[src/rtl/serial_adder.sv]
// +--------------------------------------------------------------------------+
// | serial_adder : bit-serial LSB-first adder built from two half-adder       |
// | stages and a registered carry, with start/busy/done handshake.            |
// | Revision: 1.0                                                              |
// +--------------------------------------------------------------------------+
`default_nettype none

module serial_adder #(
   parameter int WIDTH = 8
) (
   input  logic             clk,
   input  logic             reset_n,
   input  logic             start,
   input  logic [WIDTH-1:0] a,
   input  logic [WIDTH-1:0] b,
   input  logic             cin,
   output logic [WIDTH-1:0] sum,
   output logic             cout,
   output logic             busy,
   output logic             done
);

   localparam int CNT_W = $clog2(WIDTH + 1);

   localparam logic [1:0] S_IDLE  = 2'd0;
   localparam logic [1:0] S_SHIFT = 2'd1;
   localparam logic [1:0] S_DONE  = 2'd2;

   logic [1:0]       state_q, state_d;
   logic [WIDTH-1:0] opa_q, opb_q, acc_q, sum_q;
   logic [CNT_W-1:0] cnt_q;
   logic             carry_q, cout_q;

   logic             w_accept, w_last;
   logic             w_p, w_g, w_s, w_k, w_carry_next;
   logic [WIDTH-1:0] w_acc_next;

   assign w_accept = start && ((state_q == S_IDLE) || (state_q == S_DONE));
   assign w_last   = (cnt_q == CNT_W'(WIDTH - 1));

   // Two cascaded half adders form the per-bit full adder.
   assign w_p          = opa_q[0] ^ opb_q[0];
   assign w_g          = opa_q[0] & opb_q[0];
   assign w_s          = w_p ^ carry_q;
   assign w_k          = w_p & carry_q;
   assign w_carry_next = w_g | w_k;
   // Shift-based insert avoids an empty slice when WIDTH is 1.
   assign w_acc_next   = (acc_q >> 1) | (WIDTH'(w_s) << (WIDTH - 1));

   always_ff @(posedge clk or negedge reset_n) begin
      if (!reset_n) begin
         state_q <= S_IDLE;
      end else begin
         state_q <= state_d;
      end
   end

   always_comb begin
      state_d = state_q;
      case (state_q)
         S_IDLE:  if (w_accept) state_d = S_SHIFT;
         S_SHIFT: if (w_last)   state_d = S_DONE;
         S_DONE:  state_d = w_accept ? S_SHIFT : S_IDLE;
         default: state_d = S_IDLE;
      endcase
   end

   always_comb begin
      busy = (state_q == S_SHIFT);
      done = (state_q == S_DONE);
   end

   always_ff @(posedge clk or negedge reset_n) begin
      if (!reset_n) begin
         opa_q   <= '0;
         opb_q   <= '0;
         acc_q   <= '0;
         carry_q <= 1'b0;
         cnt_q   <= '0;
         sum_q   <= '0;
         cout_q  <= 1'b0;
      end else if (w_accept) begin
         opa_q   <= a;
         opb_q   <= b;
         carry_q <= cin;
         cnt_q   <= '0;
      end else if (state_q == S_SHIFT) begin
         opa_q   <= opa_q >> 1;
         opb_q   <= opb_q >> 1;
         acc_q   <= w_acc_next;
         carry_q <= w_carry_next;
         cnt_q   <= cnt_q + CNT_W'(1);
         if (w_last) begin
            sum_q  <= w_acc_next;
            cout_q <= w_carry_next;
         end
      end
   end

   assign sum  = sum_q;
   assign cout = cout_q;

endmodule

`default_nettype wire
[config.mk]
export PLATFORM = ihp-sg13g2
export DESIGN_NAME = serial_adder
export DESIGN_NICKNAME = d
export VERILOG_FILES = /design/src/rtl/serial_adder.sv
export SDC_FILE = /design/constraint.sdc
export NUM_CORES = 1
export LEC_CHECK = 0
export BUFFER_PORTS_ARGS = -buffer_cell sg13g2_buf_2
export CAP_MARGIN = 20
export CORE_MARGIN = 20
export CORE_UTILIZATION = 45
export CTS_BUF_LIST = sg13g2_buf_16
export CTS_CLUSTER_DIAMETER = 200
export DETAILED_ROUTE_END_ITERATION = 16
export PLACE_DENSITY_LB_ADDON = 0.1
export SKIP_LAST_GASP = 1
export SYNTH_ARGS = -nofsm -noshare
export SYNTH_HDL_FRONTEND = slang
export SYNTH_SLANG_ARGS = --single-unit
[constraint.sdc]
create_clock -name clk -period 1.5 [get_ports clk]
set_input_delay 0.15 -clock clk [delete_from_list [all_inputs] [get_ports clk]]
set_output_delay 0.15 -clock clk [all_outputs]
set_load 0.02 [all_outputs]
* Word-level counts from Yosys, hierarchy flattened *
Index checks and enable logic that the tools add are counted.

storage, ports and cells
  register bits = 40
  output and inout bits = 11
  word-level logic and storage cells = 40

operators by class
  $add $sub $neg = 1
  equality and inequality tests = 5
  muxes and demuxes = 12
  bitwise logic cells = 7
  reduce and logical (&&, ||, !) cells = 7

operators with widths
  operator                                       number
  2-to-1 mux 8 bit                               4
  2-to-1 mux 4 bit                               2
  bitwise OR 7 x 8 -> 8 bit                      1
  case mux 2 bit (3 select lines)                1
  adder 4 x 1 -> 4 bit, second input constant    1
  == test 4 x 3 -> 1 bit, second input constant  1
  2-to-1 mux 2 bit                               2
  AND reduction 2 bit                            2
  2-to-1 mux 1 bit                               3
  AND reduction 3 bit                            1
  bitwise AND 1 bit                              2
  == test 2 x 1 -> 1 bit, second input constant  1
  == test 2 bit, second input constant           1
  zero test 2 bit                                1
  != test 2 x 1 -> 1 bit, second input constant  1
  != test 2 bit, second input constant           1
  nonzero test 2 bit                             1
  bitwise XOR 1 bit                              2
  logical AND 1 bit                              1
  logical OR 1 bit                               1
  inverter 1 bit                                 1
  bitwise OR 1 bit                               1

* Depth between registers and ports, before layout *
Gate-level depths: netlist of the first run.

  depth in word-level cells = 5
  depth in mapped cells = 5

* Least setup slack after synthesis of the first run *
No wires, ideal clock.

  path kind = register to register
  start = register state_q[1]
  end = register cout_q (netlist: cout)
  library setup time = 122 ps
  arrival = 757 ps
  slack = 621 ps
  stages on the path, launching flop included = 5
  path buffers = 1
  clock period less this slack = 879 ps
  cells stage by stage = dfrbpq_1 nand2b_2 nor4_2 buf_8 mux2_1

on the way
  cells in the longest elaborated chain, start to end = 5
  elaborated cells on any way between the ends = 7

RTL lines
  item                                              RTL line  RTL
  start: declaration                                29        logic [1:0] state_q, state_d;
  start signal: assignment                          54        state_q <= state_d;
  == test 2 bit or zero test 2 bit (tied branches)  38        assign w_accept = start && ((state_q == S_IDLE) || (state_q == S_DONE));
  logical OR 1 bit                                  38
  logical AND 1 bit                                 38
  inverter 1 bit (no source line)                   -
  AND reduction 3 bit (no source line) (*)          -
  end signal: assignment                            95        cout_q <= w_carry_next;
  end: declaration                                  32        logic carry_q, cout_q;

Mark *: on every way between the ends. The rest lies on a longest branch, timed or not.
A chain may end at the register's enable or synchronous reset.

* Final worst setup path of the first run *
  start = register state_q[1]
  end = output busy

on the way
  cells in the longest elaborated chain, start to end = 1

RTL lines
  item                    RTL line  RTL
  == test 2 x 1 -> 1 bit  69        busy = (state_q == S_SHIFT);
  end: declaration        19        output logic busy,

Every way passes these cells.

==> flow_summary.yaml, run 1 <==
worst_setup_path:
  crit-reg2reg-capture: "sum[7]$_DFFE_PN0P_"
  critPathArrivalTime_ns: 0.99
  worstPathBufferInverterCount: 4
  cp_peak_stage_delay_ns: 0.18
  worst_path_max_delay_cell: "dfrbpq_1"
  timing.critical_path.cells: "nand2b_2 -> inv_2 -> buf_1 -> buf_1 -> buf_2"
  setup.reg_to_reg.worst_slack_ns: 0.46
  cpLargestDelayFamily: "buffers and inverters"
  r2r-start: "cnt_q[0]$_DFFE_PN0P_"
  worst-path-max-fanout: 6
  critPathKind: "flip-flop to output port"
  timing.critical_path.to_type: "output port"
  crit_top_cell: "buf_1"
  worstRegToRegCells: 4
  timing.critical_path.from_type: "flip-flop"
  critical_path_required_ns: 1.35
final_layout:
  layout.cells.most_common_list: "dfrbpq_1 (39), buf_2 (30), buf_1 (19), o21ai_1 (18), inv_1 (18)"
  final_common_cell: "dfrbpq_1"
  filler_cell_count: 318
  fraction_of_layout_cells_with_a_size_suffix_above_1: 0.218
  fin_cells: 193
  num_antenna_cells: 0
  synthToLayoutAreaGrowth_pct: 25.4
  finalNetCount: 214
  post_layout_instance_area_sq_mm: 0.00374
global_routing:
  globalRouteOverflowTotal: 0
  grt_first_pass_wirelength_microns: 7510
  grt_antenna_before_repair: 0
  global_route.usage.total: 0.0478
  first_global_vias: 1237
  pin_count_of_the_biggest_net_entering_global_routing: 9
timing:
  finalCritPeriodShare: 0.759
  report.final.slew_viol_count: 0
  total_of_endpoints_with_negative_setup_slack_in_the_final_report: 0
  grt_setup_unrepaired: "false"
  final.setup.tns_ns: 0
  fin_crit_ns: 1.14
  skew_ns: 0.00447
  worst-slew-pin-transition_ns: 0.310
  max_slew_margin: 0.877
  drv_fanout: 0
  fmax_ghz: 0.878
  hold_viol_final: 0
clock_tree:
  clock_sinks: 39
  clkTransAtPathRegs_ns: 0.02
  cts_hold_buf: 0
  cts.root.buffer_cell: "buf_16"
  postCtsSetupRepairBufs: 0
  insertion_delay_ns: 0.16
  clockBufferDepth: 2
  post_cts_resized: 0
  cts_inserted_buffers: 9
  cts_max_level: 3
  cts_tree: "built"
floorplan:
  placementRows: 20
  tap_cells: 0
  fp.dieH_microns: 121
  die_area_sq_mm: 0.0147
  core_area_sq_mm: 0.00613
  die_x_microns: 121
  ports_placed_on_the_boundary: 31
  floorplan.initialDensity: 0.486
yosys:
  synthDominantCellAreaShare: 0.641
  ys_top_cells_by_area: "dfrbpq_1 (64%), mux2_1 (9.7%), o21ai_1 (5.5%)"
  synth-seq-area-share: 0.641
  total_standard_cell_area_after_synthesis_sq_mm: 0.00298
  synth_seq_cells: 39
  yosys_warnings: 1
  post_synth.cell_area_avg_sq_um: 21.3
  synth_cells: 140
  ys_types: 25
  synth-main-ff-cell: "dfrbpq_1"
  synthDominantAreaCellType: "dfrbpq_1"
  number_of_nets_produced_by_synthesis: 160
drt:
  drt-initial-drc-count: 117
  post-route-drc-count: 0
  routed_via_density: 5.90
  wl_per_cell_microns: 24.5
  detailedRoute.firstPassIterationCount: 4
  drtAntennaViolNets: 0
  postRouteWirelength_microns: 4720
  dr_total_vias: 1138
power_and_ir_drop:
  power.ir.vdd_worst_v: 0.00655
  final_power_w: 0.00432
  swShare: 0.221
  seqPwrFrac: 0.520
  power.density_cell_area_mw_per_mm2: 1150
  netSwitchingPower_w: 0.000952
  power_frac_comb: 0.204
  power.share.clock: 0.276
  internal_power_w: 0.00337
  static-leakage-power_nw: 176
hold_path:
  worst_hold_path_type: "primary input to flip-flop"
  hold_path_startpoint: "a[7]"
  holdPathEnd: "opa_q[7]$_DFFE_PN0P_"
  min_path_cells: 3
outcome:
  run_status: "finished clean"
place:
  numPortBuffers: 30
  place_inst: 183
  finalWeightedCongestion: 0.505
  hpwl_microns: 3670
  postPlaceCellArea_sq_mm: 0.00333
job:
  maxCapViolCount: 0
worst reg2reg max path, delay by kind of cell (launching register included):
family / cells / stage delay, ns
DFF: 1 / 0.22
muxes: 1 / 0.19
buffers and inverters: 1 / 0.19
and+or+nand+nor: 2 / 0.31
layer usage:
layer   wire length (microns)  up-vias  track usage  share of wire
Metal5                      0        -            0              0
Metal4                     72        0            0          0.015
Metal3                   2130       16       0.0753           0.45
Metal2                   2530      500        0.121           0.53
Metal1                      -      622            -              -
logic make-up (layout without fill, tap and decap cells):
family | after synthesis | in the layout | share of synthesized area
and+or+nand+nor | 22 | 22 | 0.0712
muxes | 16 | 16 | 0.0973
AOI/OAI and AO/OA | 35 | 35 | 0.116
buffers and inverters | 24 | 77 | 0.0554
xor gates and xnor gates | 4 | 4 | 0.0195
DFF | 39 | 39 | 0.641
Yosys cell counts (all sizes together), types with 2 or more instances:
library cell	n
a21oi	2
nand3	2
inv	18
nand4	2
nor2b	2
buf	6
a22oi	14
dfrbpq	39
xnor2	3
o21ai	18
nor2	4
nand2	5
nand2b	2
mux2	16
sequential cells by signal, summed over array words and instances (netlist names):
register / count
carry_q: 1
cout: 1
cnt_q: 4
acc_q: 7
state_q: 2
opa_q: 8
opb_q: 8
sum: 8
per-stage QoR:
stage               utilization  hold slack (ns)  setup slack (ns)
floorplan                     -            0.246             0.621
global route              0.610            0.168             0.265
detailed placement        0.543            0.294             0.464
CTS                       0.610            0.152             0.342
global placement          0.543            0.289             0.503
finish                    0.610            0.158             0.362
worst max path at each step:
stage                                 from                   end  slack, ns  depth (start not counted)
global placement                     start  opb_q[2]$_DFFE_PN0P_       0.50                          5
CTS                 state_q[0]$_DFFE_PN0P_                  busy       0.34                          5
global route        state_q[1]$_DFFE_PN0P_                  busy       0.27                          5
detailed placement  state_q[0]$_DFFE_PN0P_    sum[7]$_DFFE_PN0P_       0.46                          4
floorplan           state_q[1]$_DFFE_PN0P_      cout$_DFFE_PN0P_       0.62                          4
finish              state_q[1]$_DFFE_PN0P_                  busy       0.36                          5
power groups by stage:
stage | clock, W | sequential (W) | combinational, W
5_1_grt | 0.00124 | 0.00230 | 0.000988
3_3_place_gp | 0 | 0.00224 | 0.000875
6_report | 0.00119 | 0.00225 | 0.000883
3_5_place_dp | 0 | 0.00226 | 0.000897
4_1_cts | 0.00121 | 0.00226 | 0.000896
2_1_floorplan | 0 | 0.00226 | 0.000598
cell type report:
class,instances,area (sq um),area share
sequential,39,1910,0.511
clock inverter,1,5.44,0.00145
multi-input combinational,77,907,0.242
clock buffer,9,408,0.109
inverter,18,99.8,0.0267
timing repair buffer,49,410,0.110
Power figures use the tool's default switching activity.
==> run 2: changes to the inputs <==
==> constraint.sdc (replaced) <==
create_clock -name clk -period 1 [get_ports clk]
set_input_delay 0.1 -clock clk [delete_from_list [all_inputs] [get_ports clk]]
set_output_delay 0.1 -clock clk [all_outputs]
set_load 0.02 [all_outputs]
==> run 2 against run 1 <==
Global-route usage hardly changed. Flip-flop and latch count stayed put. Register-to-register slack worse by 0.39 ns. Critical endpoint unchanged. Largest cell class unchanged. Highest routed layer unchanged.
==> flow_summary.yaml, run 2 (same netlist as run 1, synthesis figures left out) <==
outcome:
  run_status: "finished clean"
floorplan:
  fp.dieH_microns: 121
  die_x_microns: 121
  placementRows: 20
  ports_placed_on_the_boundary: 31
  tap_cells: 0
  core_area_sq_mm: 0.00613
  die_area_sq_mm: 0.0147
  floorplan.initialDensity: 0.486
drt:
  dr_total_vias: 1160
  drtAntennaViolNets: 0
  routed_via_density: 5.89
  wl_per_cell_microns: 24.1
  postRouteWirelength_microns: 4750
  drt-initial-drc-count: 36
  detailedRoute.firstPassIterationCount: 4
  post-route-drc-count: 0
clock_tree:
  clockBufferDepth: 2
  cts_max_level: 3
  cts_inserted_buffers: 9
  clock_sinks: 39
  cts_tree: "built"
  insertion_delay_ns: 0.16
  clkTransAtPathRegs_ns: 0.02
  cts.root.buffer_cell: "buf_16"
final_layout:
  finalNetCount: 218
  fraction_of_layout_cells_with_a_size_suffix_above_1: 0.244
  num_antenna_cells: 0
  synthToLayoutAreaGrowth_pct: 27.3
  layout.cells.most_common_list: "dfrbpq_1 (39), buf_2 (34), o21ai_1 (18), inv_1 (18), buf_1 (17)"
  post_layout_instance_area_sq_mm: 0.00380
  final_common_cell: "dfrbpq_1"
global_routing:
  use_metal3: 0.0785
  globalRoutemetal2Util: 0.118
  first_global_vias: 1239
  grt.busiest_layer: "Metal2"
  globalRouteOverflowTotal: 0
  global_route.usage.total: 0.0480
  globalRoutemetal4Util: 0
  grt_antenna_before_repair: 0
  grt_first_pass_wirelength_microns: 7680
  pin_count_of_the_biggest_net_entering_global_routing: 9
place:
  postPlaceCellArea_sq_mm: 0.00336
  numPortBuffers: 30
  finalWeightedCongestion: 0.504
  hpwl_microns: 3670
worst_setup_path:
  timing.critical_path.to_type: "output port"
  critical_path_required_ns: 0.90
  critPathArrivalTime_ns: 0.85
  worstRegToRegCells: 6
  critPathKind: "flip-flop to output port"
  worst-path-max-fanout: 8
  timing.critical_path.from_type: "flip-flop"
hold_path:
  min_path_cells: 3
  worst_hold_path_type: "primary input to flip-flop"
timing:
  report.final.slew_viol_count: 0
  final.setup.tns_ns: 0
  skew_ns: 0.00175
  worst-slew-pin-transition_ns: 0.215
  max_slew_margin: 0.914
  drv_fanout: 0
  finalCritPeriodShare: 0.946
  fin_crit_ns: 0.946
  fmax_ghz: 1.06
  grt_setup_unrepaired: "true"
  hold_viol_final: 0
  total_of_endpoints_with_negative_setup_slack_in_the_final_report: 0
power_and_ir_drop:
  power.density_cell_area_mw_per_mm2: 1730
  static-leakage-power_nw: 174
  power.ir.vdd_worst_v: 0.0154
job:
  maxCapViolCount: 0
-- run 2: changes by cell type in the layout (fill, tap and decap cells not counted) --
cell   change
buf_1      -2
inv_4      +1
buf_2      +4
inv_2      -1
buf_4      +2
-- run 2: worst paths after layout --
check	startpoint	endpoint	slack, ns
worst max-delay path	state_q[1]$_DFFE_PN0P_	busy	0.05
worst min-delay path	a[7]	opa_q[7]$_DFFE_PN0P_	0.11
worst max register to register	state_q[1]$_DFFE_PN0P_	opa_q[2]$_DFFE_PN0P_	0.07
worst min register to register	opa_q[6]$_DFFE_PN0P_	opa_q[6]$_DFFE_PN0P_	0.30
max in group asynchronous	reset_n	opa_q[6]$_DFFE_PN0P_	0.54
min in group asynchronous	reset_n	opb_q[5]$_DFFE_PN0P_	0.17
-- run 2: critical path, cell delays in order, from the launching register on --
cell	delay (ns)
dfrbpq_1	0.18
nand2b_2	0.12
buf_2	0.11
inv_4	0.05
buf_4	0.11
buf_2	0.10
-- run 2: per-layer routing --
| layer | vias up | wire length, microns |
|---|---|---|
| Metal3 | 6 | 2190 |
| Metal4 | 0 | 26 |
| Metal1 | 631 | - |
| Metal5 | - | 0 |
| Metal2 | 523 | 2540 |
-- run 2: area by class of cell --
| type | count | area [sq um] |
|---|---|---|
| multi-input combinational | 77 | 907 |
| timing repair buffer | 53 | 461 |
| inverter | 18 | 103 |
| clock inverter | 1 | 5.44 |
| clock buffer | 9 | 408 |
| sequential | 39 | 1910 |
| fill | 313 | 2340 |
-- run 2: stage by stage --
step                       util  power (W)  instances  worst slack [ns]  hold slack, ns
final                     0.619    0.00656        197            0.0540           0.107
after floorplan               -    0.00429        140             0.121           0.196
after CTS                 0.617    0.00660        196           -0.0111           0.101
after global routing      0.619    0.00687        197          -0.00689           0.113
after detailed placement  0.548    0.00477        186            0.0288           0.266
after global placement    0.548    0.00473        186            0.0445           0.264
-- run 2: report_power, final --
| part | switching [W] | internal (W) | total (W) |
|---|---|---|---|
| registers | 0.000245 | 0.00309 | 0.00334 |
| logic | 0.000728 | 0.000714 | 0.00144 |
| clock network | 0.000478 | 0.00131 | 0.00179 |
| total | 0.00145 | 0.00511 | 0.00656 |
-- run 2: timing repair --
item                       in CTS  in global routing
hold endpoints to repair        0                  0
pin swaps                       0                  1
hold buffers                    0                  0
setup buffers                   0                  1
setup endpoints to repair       1                 30
resized for setup               2                  4
==> run 3: changes to the inputs <==
==> constraint.sdc (replaced) <==
create_clock -name clk -period 1 [get_ports clk]
set_input_delay 0.2 -clock clk [delete_from_list [all_inputs] [get_ports clk]]
set_output_delay 0.2 -clock clk [all_outputs]
set_load 0.02 [all_outputs]
==> run 3 against run 2 <==
Via count is 0.95% higher. Cell count increased by 4.6%. Critical path depth is 1 lower. Core utilization rose by 1.5 points. Design area up 2.5%. Flip-flop and latch count unchanged. Global-route usage hardly changed. Critical path type is now flip-flop to flip-flop. Critical endpoint is now sum[7]$_DFFE_PN0P_.
==> flow_summary.yaml, run 3 (same netlist as run 1, synthesis figures left out) <==
clock_tree:
  insertion_delay_ns: 0.16
  clock_sinks: 39
  cts_inserted_buffers: 9
  cts_hold_buf: 0
  cts_max_level: 3
  cts_tree: "built"
  clkTransAtPathRegs_ns: 0.02
  cts.root.buffer_cell: "buf_16"
  clockBufferDepth: 2
drt:
  wl_per_cell_microns: 23.4
  drtAntennaViolNets: 0
  drt-initial-drc-count: 38
  detailedRoute.firstPassIterationCount: 4
  postRouteWirelength_microns: 4820
  post-route-drc-count: 0
  routed_via_density: 5.68
  dr_total_vias: 1171
timing:
  max_slew_margin: 0.907
  hold_viol_final: 0
  worst-slew-pin-transition_ns: 0.233
  report.final.slew_viol_count: 0
  total_of_endpoints_with_negative_setup_slack_in_the_final_report: 0
  fin_crit_ns: 0.958
  fmax_ghz: 1.04
  whs_ns: 0.208
  final.setup.tns_ns: 0
  skew_ns: 0.00247
  drv_fanout: 0
  grt_setup_unrepaired: "false"
  finalCritPeriodShare: 0.958
global_routing:
  pin_count_of_the_biggest_net_entering_global_routing: 9
  first_global_vias: 1265
  globalRouteOverflowTotal: 0
  grt_antenna_before_repair: 0
  grt_first_pass_wirelength_microns: 7500
  global_route.usage.total: 0.0477
final_layout:
  multi_input_comb_area_sq_um: 911
  fraction_of_layout_cells_with_a_size_suffix_above_1: 0.243
  filler_cell_count: 300
  synthToLayoutAreaGrowth_pct: 30.4
  area.sequential_sq_mm: 0.00191
  finalNetCount: 227
  num_antenna_cells: 0
  layout.cells.most_common_list: "dfrbpq_1 (39), buf_2 (34), buf_1 (25), o21ai_1 (18), inv_1 (18)"
  final_common_cell: "dfrbpq_1"
place:
  hpwl_microns: 3700
  finalWeightedCongestion: 0.504
  numPortBuffers: 30
worst_setup_path:
  critical_path_required_ns: 1.04
  critPathArrivalTime_ns: 1.00
  setup.reg_to_reg.worst_slack_ns: 0.04
  worst-path-max-fanout: 8
  r2r-start: "state_q[1]$_DFFE_PN0P_"
  timing.critical_path.to_type: "flip-flop"
  critPathKind: "flip-flop to flip-flop"
  setup.worst_path.start: "state_q[1]$_DFFE_PN0P_"
  timing.critical_path.from_type: "flip-flop"
power_and_ir_drop:
  internal_power_w: 0.00516
  power.share.clock: 0.269
  power.ir.vdd_worst_v: 0.0164
  power.density_cell_area_mw_per_mm2: 1710
  seqPwrFrac: 0.503
  power_frac_comb: 0.227
  static-leakage-power_nw: 170
  netSwitchingPower_w: 0.00148
  swShare: 0.223
outcome:
  run_status: "finished clean"
hold_path:
  hold_path_startpoint: "b[7]"
  worst_hold_path_type: "primary input to flip-flop"
job:
  maxCapViolCount: 0
floorplan:
  ports_placed_on_the_boundary: 31
  die_area_sq_mm: 0.0147
  floorplan.initialDensity: 0.486
  core_area_sq_mm: 0.00613
  die_x_microns: 121
  fp.dieH_microns: 121
  placementRows: 20
  tap_cells: 0
-- run 3: cell count changes in the layout (fill, tap and decap cells not counted) --
cell and delta:
nand2_2 +1, buf_4 -1, buf_8 +2, buf_1 +8
nand2_1 -1
-- run 3: worst max-delay path, stage by stage (launching register included) --
cell and delay (ns):
dfrbpq_1 0.18, nand2b_2 0.12, nor4_2 0.24, buf_8 0.15
mux2_1 0.16
-- run 3: worst paths after layout --
path,end,cells after the start
setup / recovery,sum[7]$_DFFE_PN0P_,4
hold / removal,opb_q[7]$_DFFE_PN0P_,3
setup reg to reg,sum[7]$_DFFE_PN0P_,4
hold reg to reg,opb_q[6]$_DFFE_PN0P_,2
max in group asynchronous,cnt_q[0]$_DFFE_PN0P_,2
min in group asynchronous,opb_q[0]$_DFFE_PN0P_,1
-- run 3: through the flow --
step / util / std cells / worst slack [ns] / power, W / cell area (sq um)
2_1_floorplan: - / 140 / 0.121 / 0.00429 / 2980
3_5_place_dp: 0.559 / 191 / 0.0451 / 0.00485 / 3430
4_1_cts: 0.627 / 201 / 0.0183 / 0.00667 / 3850
3_3_place_gp: 0.559 / 191 / 0.0603 / 0.00480 / 3430
6_report: 0.634 / 206 / 0.0419 / 0.00664 / 3890
5_1_grt: 0.634 / 206 / 0.0111 / 0.00694 / 3890
-- run 3: timing repair --
item / 4_1_cts / 5_1_grt
pin swaps: 0 / 1
gates cloned: 0 / 0
setup buffers: 0 / 5
endpoints found under the setup margin: 1 / 30
gates resized for setup: 1 / 3
-- run 3: power groups by stage --
stage | Sequential, W | Clock, W | Combinational, W
after floorplan | 0.00340 | 0 | 0.000897
after global placement | 0.00334 | 0 | 0.00145
after detailed placement | 0.00337 | 0 | 0.00148
after CTS | 0.00336 | 0.00182 | 0.00149
after global routing | 0.00341 | 0.00187 | 0.00166
final | 0.00334 | 0.00179 | 0.00151
-- run 3: layout make-up --
type	count	area share
Clock inverter	1	0.00140
Multi-Input combinational cell	77	0.234
Sequential cell	39	0.491
Timing Repair Buffer	62	0.142
Inverter	18	0.0266
Clock buffer	9	0.105
-- run 3: per-layer routing --
metal,GRT usage,routed length [microns],share of wire
Metal2,0.113,2620,0.54
Metal3,0.0810,2190,0.45
Metal4,0,3,0.00062
Metal5,0,0,0
